--- src/rtl/keypad_pkg.sv ---
// keypad_pkg: shared constants for the keypad scanner and its code store.
// Holds FSM state encodings, register addresses, register bit positions and column priority.
package keypad_pkg;

  typedef logic [1:0] state_t;

  localparam state_t IDLE     = 2'd0;
  localparam state_t DEBOUNCE = 2'd1;
  localparam state_t HELD     = 2'd2;

  localparam logic ADDR_KEY  = 1'b0;
  localparam logic ADDR_CTRL = 1'b1;

  localparam int KEY_VALID   = 31;
  localparam int KEY_OVF     = 30;
  localparam int KEY_PRESSED = 8;
  localparam int CTRL_EN     = 0;
  localparam int CTRL_ACK    = 1;

  // Lowest-numbered active-low column wins when several are down at once.
  function automatic logic [1:0] lowest_low(input logic [3:0] c);
    if (!c[0]) return 2'd0;
    if (!c[1]) return 2'd1;
    if (!c[2]) return 2'd2;
    return 2'd3;
  endfunction

endpackage

--- src/rtl/keypad_fifo.sv ---
// keypad_fifo: 4-entry code queue with push/pop, full/empty flags.
// A pop frees a slot in the same cycle, so push+pop on a full queue is accepted.
module keypad_fifo #(
  parameter int W = 4
) (
  input  logic         clk,
  input  logic         rst_n,
  input  logic         push,
  input  logic         pop,
  input  logic [W-1:0] din,
  output logic [W-1:0] dout,
  output logic         full,
  output logic         empty
);

  logic [W-1:0] mem [4];
  logic [1:0]   wr_ptr_reg;
  logic [1:0]   rd_ptr_reg;
  logic [2:0]   count_reg;
  logic         do_push;
  logic         do_pop;

  assign empty   = (count_reg == 3'd0);
  assign full    = (count_reg == 3'd4);
  assign do_pop  = pop && !empty;
  assign do_push = push && (!full || do_pop);
  assign dout    = mem[rd_ptr_reg];

  for (genvar gi = 0; gi < 4; gi++) begin : g_entry
    logic [W-1:0] data_reg;
    always_ff @(posedge clk) begin
      if (!rst_n) begin
        data_reg <= '0;
      end else if (do_push && (wr_ptr_reg == 2'(gi))) begin
        data_reg <= din;
      end
    end
    assign mem[gi] = data_reg;
  end

  always_ff @(posedge clk) begin
    if (!rst_n) begin
      wr_ptr_reg <= 2'd0;
      rd_ptr_reg <= 2'd0;
      count_reg  <= 3'd0;
    end else begin
      if (do_push) wr_ptr_reg <= wr_ptr_reg + 2'd1;
      if (do_pop)  rd_ptr_reg <= rd_ptr_reg + 2'd1;
      count_reg <= count_reg + 3'(do_push) - 3'(do_pop);
    end
  end

endmodule

--- src/rtl/keypad_scan.sv ---
// keypad_scan: 4x4 matrix keypad scanner with debounce and a CPU-readable KEY/CTRL register pair.
// Define KEYPAD_FIFO_EN to queue up to four codes; otherwise a single code register is used.
module keypad_scan
  import keypad_pkg::*;
#(
  parameter int SCAN_DIV   = 50000,
  parameter int DEB_FRAMES = 4
) (
  input  logic        clk,
  input  logic        rst_n,
  input  logic [31:0] D,
  input  logic        A,
  input  logic [3:0]  be,
  input  logic        we,
  output logic [31:0] Dout,
  output logic [3:0]  row,
  input  logic [3:0]  col,
  output logic        irq
);

  localparam int TW = (SCAN_DIV > 1) ? $clog2(SCAN_DIV) : 1;
  localparam int CW = $clog2(DEB_FRAMES + 1);
  localparam logic [TW-1:0] TIMER_LAST  = TW'(SCAN_DIV - 1);
  localparam logic [CW-1:0] FRAMES_LAST = CW'(DEB_FRAMES - 1);

  logic [3:0]    col_meta_reg;
  logic [3:0]    col_sync_reg;
  logic [TW-1:0] timer_reg;
  logic          enable_reg;
  logic          ovf_reg;
  state_t        state_reg;
  logic [1:0]    r_reg;
  logic [1:0]    cand_reg;
  logic [CW-1:0] deb_reg;
  logic [CW-1:0] rel_reg;

  logic       sample;
  logic       ctrl_wr;
  logic       ack;
  logic       push;
  logic [3:0] push_code;
  logic       valid;
  logic       full;
  logic [3:0] code;
  logic       unused_bits;

  assign unused_bits = ^{D[31:2], be[3:1]};

  always_ff @(posedge clk) begin
    if (!rst_n) begin
      col_meta_reg <= 4'hF;
      col_sync_reg <= 4'hF;
    end else begin
      col_meta_reg <= col;
      col_sync_reg <= col_meta_reg;
    end
  end

  assign ctrl_wr = we && be[0] && (A == ADDR_CTRL);
  assign ack     = ctrl_wr && D[CTRL_ACK];

  always_ff @(posedge clk) begin
    if (!rst_n) begin
      enable_reg <= 1'b0;
    end else if (ctrl_wr) begin
      enable_reg <= D[CTRL_EN];
    end
  end

  always_ff @(posedge clk) begin
    if (!rst_n || !enable_reg) begin
      timer_reg <= '0;
    end else if (timer_reg == TIMER_LAST) begin
      timer_reg <= '0;
    end else begin
      timer_reg <= timer_reg + TW'(1);
    end
  end

  assign sample = enable_reg && (timer_reg == TIMER_LAST);

  // The row stays driven through DEBOUNCE/HELD so the candidate column keeps reading the same key.
  assign row = enable_reg ? ~(4'b0001 << r_reg) : 4'hF;

  assign push_code = {r_reg, cand_reg};
  assign push = sample && (state_reg == DEBOUNCE) && !col_sync_reg[cand_reg]
                && (deb_reg == FRAMES_LAST);

  always_ff @(posedge clk) begin
    if (!rst_n || !enable_reg) begin
      state_reg <= IDLE;
      r_reg     <= 2'd0;
      cand_reg  <= 2'd0;
      deb_reg   <= '0;
      rel_reg   <= '0;
    end else if (sample) begin
      case (state_reg)
        IDLE: begin
          if (col_sync_reg != 4'hF) begin
            cand_reg  <= lowest_low(col_sync_reg);
            deb_reg   <= CW'(1);
            state_reg <= DEBOUNCE;
          end else begin
            r_reg <= r_reg + 2'd1;
          end
        end
        DEBOUNCE: begin
          if (!col_sync_reg[cand_reg]) begin
            deb_reg <= deb_reg + CW'(1);
            if (deb_reg == FRAMES_LAST) begin
              state_reg <= HELD;
              rel_reg   <= '0;
            end
          end else begin
            state_reg <= IDLE;
            r_reg     <= r_reg + 2'd1;
            deb_reg   <= '0;
          end
        end
        HELD: begin
          if (col_sync_reg[cand_reg]) begin
            if (rel_reg == FRAMES_LAST) begin
              state_reg <= IDLE;
              r_reg     <= r_reg + 2'd1;
              rel_reg   <= '0;
              deb_reg   <= '0;
            end else begin
              rel_reg <= rel_reg + CW'(1);
            end
          end else begin
            rel_reg <= '0;
          end
        end
        default: state_reg <= IDLE;
      endcase
    end
  end

`ifdef KEYPAD_FIFO_EN
  logic empty;

  keypad_fifo #(.W(4)) u_fifo (
    .clk   (clk),
    .rst_n (rst_n),
    .push  (push),
    .pop   (ack),
    .din   (push_code),
    .dout  (code),
    .full  (full),
    .empty (empty)
  );

  assign valid = !empty;
`else
  logic       valid_reg;
  logic [3:0] code_reg;

  // An ack in the same cycle as a push frees the slot, so the new code replaces the old one.
  always_ff @(posedge clk) begin
    if (!rst_n) begin
      valid_reg <= 1'b0;
      code_reg  <= 4'd0;
    end else begin
      if (ack) valid_reg <= 1'b0;
      if (push && (!valid_reg || ack)) begin
        valid_reg <= 1'b1;
        code_reg  <= push_code;
      end
    end
  end

  assign full  = valid_reg;
  assign valid = valid_reg;
  assign code  = code_reg;
`endif

  always_ff @(posedge clk) begin
    if (!rst_n) begin
      ovf_reg <= 1'b0;
    end else if (ack) begin
      ovf_reg <= 1'b0;
    end else if (push && full) begin
      ovf_reg <= 1'b1;
    end
  end

  assign irq = valid;

  always_comb begin
    Dout = '0;
    if (A == ADDR_KEY) begin
      Dout[KEY_VALID]   = valid;
      Dout[KEY_OVF]     = ovf_reg;
      Dout[KEY_PRESSED] = (state_reg == HELD);
      Dout[3:0]         = code;
    end else begin
      Dout[CTRL_EN] = enable_reg;
    end
  end

endmodule
--- config.mk ---
export PLATFORM = asap7
export DESIGN_NAME = keypad_scan
export DESIGN_NICKNAME = d
export VERILOG_FILES = /design/src/rtl/keypad_pkg.sv /design/src/rtl/keypad_fifo.sv /design/src/rtl/keypad_scan.sv
export SDC_FILE = /design/constraint.sdc
export NUM_CORES = 1
export LEC_CHECK = 0
export ABC_AREA = 1
export BUFFER_PORTS_ARGS = -buffer_cell BUFx2_ASAP7_75t_R
export CORE_ASPECT_RATIO = 0.8
export CORE_MARGIN = 1.2
export CORE_UTILIZATION = 45
export CORNER = WC
export CTS_CLUSTER_SIZE = 30
export DETAILED_ROUTE_END_ITERATION = 10
export GPL_ROUTABILITY_DRIVEN = 0
export GPL_TIMING_DRIVEN = 0
export MAX_ROUTING_LAYER = M5
export PLACE_DENSITY = 0.74
export REMOVE_ABC_BUFFERS = 1
export SYNTH_ARGS = -nofsm -noshare
export SYNTH_HDL_FRONTEND = slang
export SYNTH_SLANG_ARGS = --single-unit
--- constraint.sdc ---
# times in ps, capacitances in fF
create_clock -name clk -period 680 [get_ports clk]
set_input_delay 136 -clock clk [delete_from_list [all_inputs] [get_ports clk]]
set_output_delay 136 -clock clk [all_outputs]
set_load 2 [all_outputs]
**Yosys cells after proc, flatten, opt, wreduce, memory -nomap -nowiden**

Index checks and enable logic that the tools add are counted.

- Register bits after elaboration: 43

- Bitwise logic cells: 2
- $lt $le $gt $ge: 1
- Add/sub/neg operators: 4
- Equality and inequality tests: 14
- Muxes and demuxes: 54
- Shift operators: 1
- Reductions and logical operators: 26

Operator list:

| operator | count |
|---|---|
| 2-bit two-way mux | 16 |
| 3-bit two-way mux | 9 |
| 1-bit two-way mux | 23 |
| 16-bit by 1-bit adder with 16-bit output, second input constant | 1 |
| 16-bit == test, second input constant | 1 |
| 2-bit case mux with 3 select lines | 2 |
| 2-bit inequality test, second input constant | 5 |
| 5-bit AND reduction | 2 |
| 1-bit logical AND | 9 |
| 3-bit case mux with 3 select lines | 1 |
| 3-bit by 1-bit adder with 3-bit output, second input constant | 2 |
| 3-bit by 2-bit == test with 1-bit output, second input constant | 2 |
| 3-bit case mux with 2 select lines | 1 |
| 6-bit AND reduction | 1 |
| 1-bit logical NOT | 4 |
| 4-bit two-way mux | 1 |
| 2-bit by 1-bit inequality test with 1-bit output, second input constant | 2 |
| 4-bit inequality test, second input constant | 1 |
| 4-bit NOT | 1 |
| 4-bit AND reduction | 1 |
| 2-bit nonzero test | 2 |
| 2-bit OR reduction | 2 |
| 1-bit by 2-bit << shifter with 4-bit output, first input constant | 1 |
| 2-bit by 3-bit less-than comparator with 1-bit output, second input constant | 1 |
| 10 further kinds | 11 |

**Longest topological paths before layout**

Gate-level depths: netlist of run 1.

- Word-level depth: 19
- Gate-level depth with buffers: 9

**Least setup slack after synthesis of run 1**

OpenSTA, ideal clock, no wires.

- Path kind: input to register
- Start: input rst_n
- End: register timer_reg[12]
- Stages on the path: 7
- Setup slack: 263.2 ps
- Data arrival time: 386.9 ps
- Library setup time: 29.9 ps
- Cell sequence: BUFx2 > INVx2 > NOR2x1 > AND2x2 > BUFx3 > OAI21x1 > AOI21x1

- Longest elaborated chain between the ends: 3

Ends and longest elaborated chain:

| what | RTL line | RTL |
|---|---|---|
| start, declared | keypad_scan.sv:10 | `input logic rst_n,` |
| 1-bit logical NOT | -- |  |
| 1-bit logical OR | keypad_scan.sv:71 | `if (!rst_n \|\| !enable_reg) begin` |
| 2-bit OR reduction (no line) | -- |  |
| end signal, assigned | keypad_scan.sv:76 | `timer_reg <= timer_reg + TW'(1);` |
| end, declared | keypad_scan.sv:28 | `logic [TW-1:0] timer_reg;` |

No other way between the ends.
A chain may end at the register's enable or synchronous reset.

**Worst setup path after layout of run 1**

- Start: register enable_reg
- End: output Dout[0]

- Longest elaborated chain between the ends: 1

Ends and longest elaborated chain:

| what | RTL line | RTL |
|---|---|---|
| start, declared | keypad_scan.sv:29 | `logic enable_reg;` |
| start signal, assigned | keypad_scan.sv:66 | `enable_reg <= D[CTRL_EN];` |
| 1-bit two-way mux | keypad_scan.sv:191 | `if (A == ADDR_KEY) begin` |
| end, declared | keypad_scan.sv:15 | `output logic [31:0] Dout,` |

No other way between the ends.

==> flow_metrics.py, run 1 <==
metrics = {
    "status": {
        "outcome": "complete, no violations",
    },
    "sta": {
        "clock_skew_ps": 10.6,
        "hold_violations": 0,
        "drv_slew": 0,
        "rsz0062_at_grt": "no",
        "finalSetupViolations": 0,
        "timing.slew.headroom": 0.443,
        "timing.final.crit_share": 0.766,
        "tns_ps": 0,
        "fmax_mhz": 1920,
        "period_minus_slack_ps": 521,
        "tightest_slew_ps": 178,
    },
    "logic_synthesis": {
        "ys_seq_area_frac": 0.327,
        "netlist_instances": 324,
        "yosys.area_share.simple": 0.377,
        "synth-compound-area-share": 0.163,
        "syn-cell-area_um2": 38.3,
        "synth.distinct_cells": 27,
        "synth_top_area_share": 0.327,
        "synth_largest_area_cell": "DFFHQNx1",
        "yosys_warnings": 1,
        "synth_comb_area_leader": "simple AND/OR/NAND/NOR gates",
        "synthXorXnorAreaFrac": 0.0126,
        "syn_area_per_cell_um2": 0.118,
        "synthTopCellsByArea": "DFFHQNx1 33%, NOR2x1 8.9%, NAND2x1 7.8%",
        "ys_ff_latch": 43,
        "synth_adder_area_share": 0,
    },
    "detailed_routing": {
        "top_layer": "M5",
        "m4_length_um": 42,
        "wl_m2_um": 268,
        "vias": 2409,
        "avgViaCountPerCell": 5.90,
        "wl_per_cell_um": 1.41,
        "route.m3.wl_um": 242,
        "drtAntennaViolNets": 0,
        "drc_errors": 0,
        "drt_first_pass_iters": 2,
        "wirelength_um": 575,
        "first_iter_violations": 28,
    },
    "placement": {
        "hpwl_um": 474,
        "portBuffers": 22,
        "place_area_um2": 40.5,
    },
    "die": {
        "ios": 81,
        "die_w_um": 12.7,
        "row_count": 30,
        "die_area_um2": 135,
        "coreArea_um2": 83.1,
        "dieHeight_um": 10.7,
        "initial_core_util": 0.461,
    },
    "layout": {
        "largest_reg_flops": 16,
        "layout_common_cells": "47 x INVx1, 43 x DFFHQNx1, 39 x NOR2x1",
        "final.fill_count": 434,
        "antenna_cells": 0,
        "seq_area_um2": 12.5,
        "synthToLayoutAreaGrowth_pct": 7.95,
        "final_common_cell": "INVx1",
        "multi_input_area_um2": 21.2,
        "final_cell_area_um2": 41.4,
        "fin_nets": 391,
        "drive_gt1_frac": 0.187,
    },
    "setup_path": {
        "path_class": "reg -> out",
        "max_stage_delay_ps": 143,
        "r2r_cells": 9,
        "crit_family": "flip-flops",
        "path_buf_inv": 2,
        "required_ps": 544,
        "r2r-start": "timer_reg[10]",
        "end_kind": "output port",
        "cp.arrival_ps": 385,
        "r2r-end": "timer_reg[13]",
        "r2r_slack_ps": 206,
        "crit_path_max_fanout": 8,
        "crit_path_top_delay_cell": "DFFHQNx1",
        "start_kind": "flip-flop",
        "crit_chain": "INVx1 -> AO21x1 -> BUFx2",
    },
    "clock_network": {
        "postCtsSetupBuffers": 0,
        "cts_root_buffer": "BUFx2",
        "clock-sinks": 43,
        "cts_hold_buffers": 0,
        "worstSkewPairLatency_ps": 84,
        "htree_levels": 2,
        "cts-resized-gates": 0,
        "clkTransAtPathRegs_ps": 69,
        "cts_made_buffers": 5,
        "cts_buffer_depth": 2,
        "cts_tree": "built",
    },
    "flow_run": {
        "cap_violations": 0,
    },
    "power_and_ir_drop": {
        "cellPowerDensity_mw_per_mm2": 2330,
        "power_leakage_nw": 449,
        "peakVddDrop_v": 0.000760,
        "p_sw_mw": 0.0264,
        "combPwrFrac": 0.074,
        "seqPwrFrac": 0.621,
        "p_total_mw": 0.0962,
        "cellInternalPower_mw": 0.0694,
        "clkPwrFrac": 0.305,
        "netSwitchingFraction": 0.274,
    },
    "global_route": {
        "grt_max_degree": 16,
        "grt_pass1_wl_um": 990,
        "grt_usage": 0.0718,
        "grt_overflow": 0,
        "grt_pass1_vias": 2347,
    },
    "hold_path": {
        "holdPathEnd": "col_sync_reg[0]",
        "hold_class": "reg -> reg",
        "holdCritStartpoint": "col_meta_reg[0]",
        "hold_depth": 1,
    },
}
-- cell usage after synthesis --
| library cell | n |
|---|---|
| OAI21x1 | 21 |
| NOR2x2 | 6 |
| AND2x4 | 1 |
| NAND2x2 | 1 |
| NAND3x2 | 1 |
| TIELOx1 | 1 |
| NOR2x1 | 39 |
| OA21x2 | 7 |
| AOI21x1 | 19 |
| XOR2x2 | 2 |
| INVx4 | 2 |
| BUFx2 | 28 |
| INVx1 | 47 |
| BUFx3 | 2 |
| OR4x1 | 1 |
| AND3x1 | 14 |
| XNOR2x2 | 1 |
| AND2x2 | 7 |
| AO21x1 | 10 |
| INVx2 | 2 |
| DFFHQNx1 | 43 |
| NAND3x1 | 15 |
| OR3x1 | 11 |
| NAND2x1 | 34 |
| NOR3x1 | 4 |
| NOR3x2 | 1 |
| OR2x2 | 4 |
-- worst max path at each step --
stage	start	to	slack, ps	depth (start not counted)
global placement	rst_n	timer_reg[13]	191	7
detailed placement	rst_n	timer_reg[13]	191	7
finish	enable_reg	Dout[0]	159	3
floorplan	timer_reg[10]	timer_reg[13]	260	9
CTS	enable_reg	Dout[0]	155	3
global route	enable_reg	Dout[0]	135	3
-- power by group through the flow --
stage | logic (mW) | clock network (mW) | registers (mW)
floorplan | 0.00535 | 0 | 0.0622
global placement | 0.00699 | 0 | 0.0622
detailed placement | 0.00706 | 0 | 0.0622
CTS | 0.00706 | 0.0301 | 0.0598
global route | 0.00763 | 0.0318 | 0.0599
finish | 0.00713 | 0.0293 | 0.0598
-- stage by stage --
step           hold slack, ps  instances  worst slack, ps  utilization
2_1_floorplan            66.8        318              260            -
3_3_place_gp             67.7        400              191        0.487
3_5_place_dp             67.9        400              191        0.487
4_1_cts                  63.9        408              155        0.498
5_1_grt                  58.1        408              135        0.498
6_report                 65.8        408              159        0.498
-- cells by family after synthesis --
logic type,count (synthesis)
AND/OR/NAND/NOR,139
XOR/XNOR,3
flip-flops,43
AO/OA/AOI/OAI,57
buffers and inverters,81
other,1
-- layer usage --
| metal | track usage | vias up |
|---|---|---|
| M1 | - | 1013 |
| M2 | 0.135 | 1277 |
| M3 | 0.0958 | 100 |
| M4 | 0.0200 | 19 |
| M5 | 0.0201 | 0 |
| M6 | - | 0 |
| M7 | - | - |
-- final cells by class --
cell class | instances | area share
multi-input combinational | 199 | 0.512
tap | 60 | 0.0423
inverter | 51 | 0.0568
tie | 25 | 0.0264
sequential | 43 | 0.303
clock inverter | 3 | 0.0120
timing repair buffer | 22 | 0.0388
clock buffer | 5 | 0.00881
No activity file was read; power rests on OpenSTA's default activity.
==> run 2: changes to the inputs <==
--- a/config.mk
+++ b/config.mk
@@ -5,7 +5,7 @@
 export SDC_FILE = /design/constraint.sdc
 export NUM_CORES = 1
 export LEC_CHECK = 0
-export ABC_AREA = 1
+export ABC_AREA = 0
 export BUFFER_PORTS_ARGS = -buffer_cell BUFx2_ASAP7_75t_R
 export CORE_ASPECT_RATIO = 0.8
 export CORE_MARGIN = 1.2
@@ -16,7 +16,7 @@
 export GPL_ROUTABILITY_DRIVEN = 0
 export GPL_TIMING_DRIVEN = 0
 export MAX_ROUTING_LAYER = M5
-export PLACE_DENSITY = 0.74
+export PLACE_DENSITY = 0.75
 export REMOVE_ABC_BUFFERS = 1
 export SYNTH_ARGS = -nofsm -noshare
 export SYNTH_HDL_FRONTEND = slang
==> constraint.sdc (replaced) <==
# times in ps, capacitances in fF
create_clock -name clk -period 518 [get_ports clk]
set_input_delay 103.6 -clock clk [delete_from_list [all_inputs] [get_ports clk]]
set_output_delay 103.6 -clock clk [all_outputs]
set_load 2 [all_outputs]
==> run 2 against run 1 <==
Die area fell by 11%; worst setup slack got worse by 150 ps; count of clock-buffer cells in the layout rose by 2; final area fell by 14%; wire length fell by 6.6%; critical path type is now reg -> reg; global-route usage rose by 0.15 points; sequential share of layout area rose by 4.9 points.
==> flow_metrics.py, run 2 <==
metrics = {
    "detailed_routing": {
        "route.m3.wl_um": 211,
        "wl_per_cell_um": 1.55,
        "first_iter_violations": 53,
        "drt_first_pass_iters": 4,
        "drc_errors": 0,
        "drtAntennaViolNets": 0,
        "vias": 2166,
        "wirelength_um": 537,
        "wl_m2_um": 242,
        "m4_length_um": 54,
        "top_layer": "M5",
        "avgViaCountPerCell": 6.24,
    },
    "clock_network": {
        "clock-sinks": 43,
        "cts_tree": "built",
        "cts_hold_buffers": 0,
        "cts_root_buffer": "BUFx2",
        "cts-resized-gates": 0,
        "worstSkewPairLatency_ps": 86,
        "cts_buffer_depth": 2,
        "htree_levels": 2,
        "clkTransAtPathRegs_ps": 67,
        "cts_made_buffers": 5,
    },
    "hold_path": {
        "hold_class": "in -> reg",
        "hold_depth": 2,
    },
    "logic_synthesis": {
        "yosys_warnings": 1,
        "synth_common_cells": "43 x DFFHQNx1, 42 x BUFx2, 29 x INVx1, 29 x NAND2x1, 16 x AND3x1",
        "syn_area_per_cell_um2": 0.120,
        "yosysMostFrequentCell": "DFFHQNx1",
        "ys_seq_area_frac": 0.381,
        "synth_largest_area_cell": "DFFHQNx1",
        "synth_flop_cell": "DFFHQNx1",
        "syn-cell-area_um2": 32.9,
        "synthTopCellsByArea": "DFFHQNx1 38%, BUFx2 9.3%, NAND2x1 7.7%",
        "netlist_instances": 274,
        "synth_top_area_share": 0.381,
        "synthArstFlopShare": 0,
        "ys_ff_latch": 43,
        "synth.distinct_cells": 28,
    },
    "sta": {
        "tightest_slew_ps": 116,
        "whs_ps": 41.0,
        "timing.slew.headroom": 0.636,
        "tns_ps": 0,
        "timing.final.crit_share": 0.976,
        "layout_setup_ws_ps": 12.6,
        "clock_skew_ps": 10.6,
        "fmax_mhz": 1980,
        "drv_slew": 0,
        "hold_violations": 0,
        "finalSetupViolations": 0,
        "period_minus_slack_ps": 505,
    },
    "layout": {
        "finalNonFillerCells": 347,
        "largest_reg_flops": 16,
        "drive_gt1_frac": 0.290,
        "synthToLayoutAreaGrowth_pct": 8.19,
        "fin_nets": 336,
        "final_common_cell": "DFFHQNx1",
        "final_cell_area_um2": 35.6,
        "final.fill_count": 358,
        "layout_common_cells": "43 x DFFHQNx1, 34 x BUFx2, 29 x INVx1, 29 x NAND2x1, 25 x TIELOx1",
        "antenna_cells": 0,
        "utilization": 0.514,
    },
    "die": {
        "initial_core_util": 0.475,
        "row_count": 27,
        "dieHeight_um": 10.1,
        "ios": 81,
        "die_area_um2": 120,
        "die_w_um": 12.0,
        "coreArea_um2": 69.3,
    },
    "power_and_ir_drop": {
        "power_leakage_nw": 432,
        "seqPwrFrac": 0.557,
        "cellPowerDensity_mw_per_mm2": 3950,
        "combPwrFrac": 0.063,
        "netSwitchingFraction": 0.233,
        "p_total_mw": 0.141,
        "clkPwrFrac": 0.380,
        "p_sw_mw": 0.0328,
        "peakVddDrop_v": 0.00179,
        "cellInternalPower_mw": 0.107,
    },
    "placement": {
        "numPlacedInstances": 332,
        "place_area_um2": 34.1,
        "pre_cts_slack_ps": 7.38,
        "portBuffers": 22,
        "hpwl_um": 408,
    },
    "setup_path": {
        "max_stage_delay_ps": 106,
        "cp.arrival_ps": 572,
        "crit_family": "simple AND/OR/NAND/NOR gates",
        "start_kind": "flip-flop",
        "required_ps": 585,
        "path_depth": 6,
        "crit_path_max_fanout": 5,
        "path_buf_inv": 0,
        "r2r_cells": 6,
        "end_kind": "flip-flop",
        "crit_path_top_delay_cell": "DFFHQNx1",
        "crit_chain": "OR5x2 -> OR5x2 -> OR3x1 -> OR3x1 -> XNOR2x1 -> AND2x4",
        "path_class": "reg -> reg",
    },
    "global_route": {
        "grt_max_degree": 17,
        "grt_overflow": 0,
        "grt_pass1_wl_um": 878,
        "grt_usage": 0.0733,
        "grt_pass1_vias": 1976,
    },
    "status": {
        "outcome": "complete, no violations",
    },
    "flow_run": {
        "cap_violations": 0,
    },
}
[run 2: timing repair]
action | CTS | global route
hold endpoints to repair | 0 | 0
pin swaps | 0 | 1
setup buffers | 1 | 6
endpoints found under the setup margin | 1 | 2
[run 2: cell type report]
cell class	count	area, µm²	share of cell area
repair buffers	29	2.11	0.0593
multi-input cells	159	16.0	0.450
clock inverters	1	0.102	0.00286
clock buffers	7	0.919	0.0258
tie cells	25	1.09	0.0307
inverters	29	1.27	0.0356
flip-flops and latches	43	12.5	0.352
well taps	54	1.57	0.0442
[run 2: final timing paths]
check	slack, ps	startpoint	end
max	13	timer_reg[2]	timer_reg[15]
min	41	col[3]	col_meta_reg[3]
max reg2reg	13	timer_reg[2]	timer_reg[15]
min reg2reg	66	col_meta_reg[0]	col_sync_reg[0]
[run 2: per-layer routing]
layer  GRT usage  vias up
M7             -        -
M6             -        0
M5        0.0242        0
M4        0.0198       28
M3        0.0926      131
M2         0.142     1117
M1             -      890
[run 2: cells by family (layout without fill, tap and decap cells)]
family,count (synthesis),after routing,share of synthesized area
AOI/OAI and AO/OA,36,36,0.121
xor gates and xnor gates,5,5,0.0248
other,1,25,0.00133
and+or+nand+nor,118,118,0.341
buffers and inverters,71,66,0.131
DFF,43,43,0.381
[run 2: power groups by stage]
stage,sequential [mW],combinational (mW),clock (mW)
floorplan,0.0815,0.00621,0
global route,0.0784,0.00945,0.0566
detailed placement,0.0816,0.00861,0
CTS,0.0783,0.00874,0.0539
finish,0.0783,0.00888,0.0535
global placement,0.0816,0.00854,0
==> run 3: changes to the inputs <==
--- a/config.mk
+++ b/config.mk
@@ -17,7 +17,6 @@
 export GPL_TIMING_DRIVEN = 0
 export MAX_ROUTING_LAYER = M5
 export PLACE_DENSITY = 0.75
-export REMOVE_ABC_BUFFERS = 1
 export SYNTH_ARGS = -nofsm -noshare
 export SYNTH_HDL_FRONTEND = slang
 export SYNTH_SLANG_ARGS = --single-unit
==> run 3 against run 2 <==
Power is 6.2% lower; wire length grew 3.4%; maximum frequency up 0.61%; combinational power up 33%; utilization grew 4.2 points; via count increased by 4.1%; largest power group unchanged; critical endpoint unchanged; largest cell class unchanged; die area unchanged; worst setup slack improved by 3.1 ps; flip-flop and latch count did not move; critical path depth is the same; clock power shrank 22%; register-to-register slack better by 3 ps.
==> flow_metrics.py, run 3 (synthesis results as in run 2) <==
metrics = {
    "sta": {
        "finalSetupViolations": 0,
        "timing.slew.headroom": 0.681,
        "clock_skew_ps": 9.38,
        "hold_violations": 0,
        "timing.final.crit_share": 0.970,
        "tns_ps": 0,
        "fmax_mhz": 1990,
        "period_minus_slack_ps": 502,
        "layout_setup_ws_ps": 15.6,
        "drv_slew": 0,
        "tightest_slew_ps": 102,
    },
    "die": {
        "ios": 81,
        "initial_core_util": 0.475,
        "row_count": 27,
        "dieHeight_um": 10.1,
        "coreArea_um2": 69.3,
        "die_area_um2": 120,
        "die_w_um": 12.0,
    },
    "clock_network": {
        "cts_root_buffer": "BUFx2",
        "clock-sinks": 43,
        "cts_made_buffers": 5,
        "cts_tree": "built",
        "worstSkewPairLatency_ps": 83,
        "htree_levels": 2,
        "cts_buffer_depth": 2,
        "cts_hold_buffers": 0,
        "clkTransAtPathRegs_ps": 63,
    },
    "detailed_routing": {
        "drt_first_pass_iters": 4,
        "first_iter_violations": 58,
        "vias": 2254,
        "wl_per_cell_um": 1.43,
        "drc_errors": 0,
        "drtAntennaViolNets": 0,
        "wirelength_um": 555,
        "avgViaCountPerCell": 5.81,
    },
    "setup_path": {
        "max_stage_delay_ps": 112,
        "crit_path_max_fanout": 5,
        "path_buf_inv": 0,
        "crit_family": "simple AND/OR/NAND/NOR gates",
        "path_class": "reg -> reg",
        "r2r-start": "timer_reg[1]",
        "r2r_slack_ps": 16,
        "start_kind": "flip-flop",
        "r2r-end": "timer_reg[15]",
        "end_kind": "flip-flop",
        "required_ps": 582,
        "crit_chain": "OR5x2 -> OR5x2 -> OR3x1 -> OR3x1 -> XNOR2x1 -> AND2x4",
        "cp.arrival_ps": 566,
        "r2r_cells": 6,
        "crit_path_top_delay_cell": "DFFHQNx1",
    },
    "global_route": {
        "grt_pass1_vias": 2068,
        "grt_max_degree": 15,
        "grt_overflow": 0,
        "grt_usage": 0.0750,
        "grt_pass1_wl_um": 891,
    },
    "hold_path": {
        "holdCritStartpoint": "col[2]",
        "hold_depth": 2,
        "holdPathEnd": "col_meta_reg[2]",
        "hold_class": "in -> reg",
    },
    "layout": {
        "largest_reg_flops": 16,
        "layout_common_cells": "75 x BUFx2, 43 x DFFHQNx1, 29 x INVx1, 29 x NAND2x1, 25 x TIELOx1",
        "synthToLayoutAreaGrowth_pct": 17.0,
        "final_common_cell": "BUFx2",
        "antenna_cells": 0,
        "drive_gt1_frac": 0.380,
        "fin_nets": 377,
        "utilization": 0.556,
    },
    "placement": {
        "pre_cts_slack_ps": 8.21,
        "portBuffers": 21,
        "hpwl_um": 432,
    },
    "flow_run": {
        "cap_violations": 0,
    },
    "status": {
        "outcome": "complete, no violations",
    },
    "power_and_ir_drop": {
        "power_leakage_nw": 515,
        "peakVddDrop_v": 0.00119,
        "cellPowerDensity_mw_per_mm2": 3430,
    },
}
run 3: worst max path at each step:
stage,startpoint,depth (start not counted),slack (ps),endpoint
3_3_place_gp,timer_reg[0],6,10,timer_reg[15]
6_report,timer_reg[1],6,16,timer_reg[15]
4_1_cts,timer_reg[1],6,3,timer_reg[15]
2_1_floorplan,timer_reg[0],6,28,timer_reg[15]
5_1_grt,timer_reg[1],7,-1,cand_reg[1]
3_5_place_dp,timer_reg[0],6,8,timer_reg[15]
run 3: per-stage QoR:
step / total power, mW / hold WS (ps) / area, µm² / cells
3_5_place_dp: 0.0931 / 67.7 / 37.1 / 373
2_1_floorplan: 0.0911 / 67.4 / 34.0 / 298
4_1_cts: 0.132 / 43.5 / 37.9 / 382
3_3_place_gp: 0.0930 / 67.6 / 37.1 / 373
6_report: 0.132 / 44.7 / 38.5 / 388
5_1_grt: 0.135 / 38.0 / 38.5 / 388
run 3: cell type report:
type | count | area, µm²
multi-input cells | 159 | 16.2
repair buffers | 28 | 2.04
clock buffers | 6 | 0.569
inverters | 29 | 1.27
tie cells | 25 | 1.09
fillers | 390 | 30.8
well taps | 54 | 1.57
clock inverters | 2 | 0.175
flip-flops and latches | 43 | 12.5
plain buffers | 42 | 3.06
run 3: worst register-to-register path, delay by kind of cell (launching register included):
family / cells / stage delay (ps)
AND/OR/NAND/NOR: 5 / 350
flip-flops: 1 / 112
XOR/XNOR: 1 / 23
run 3: repair_timing:
item / CTS / global route
setup buffers: 1 / 6
hold endpoints to repair: 0 / 0
gates resized for setup: 0 / 1
pin swaps: 0 / 1
cloned: 0 / 0
setup endpoints to repair: 1 / 6
run 3: per-layer routing:
metal	wire length, µm	part of all wire	track usage
M2	246	0.44	0.144
M3	224	0.40	0.0962
M4	69	0.12	0.0283
M5	14	0.025	0.0154
M6	0	0	-
M7	0	0	-
run 3: power by group:
| group | switching [mW] | internal (mW) |
|---|---|---|
| logic | 0.00607 | 0.00538 |
| registers | 0.000696 | 0.0775 |
| clock network | 0.0259 | 0.0159 |
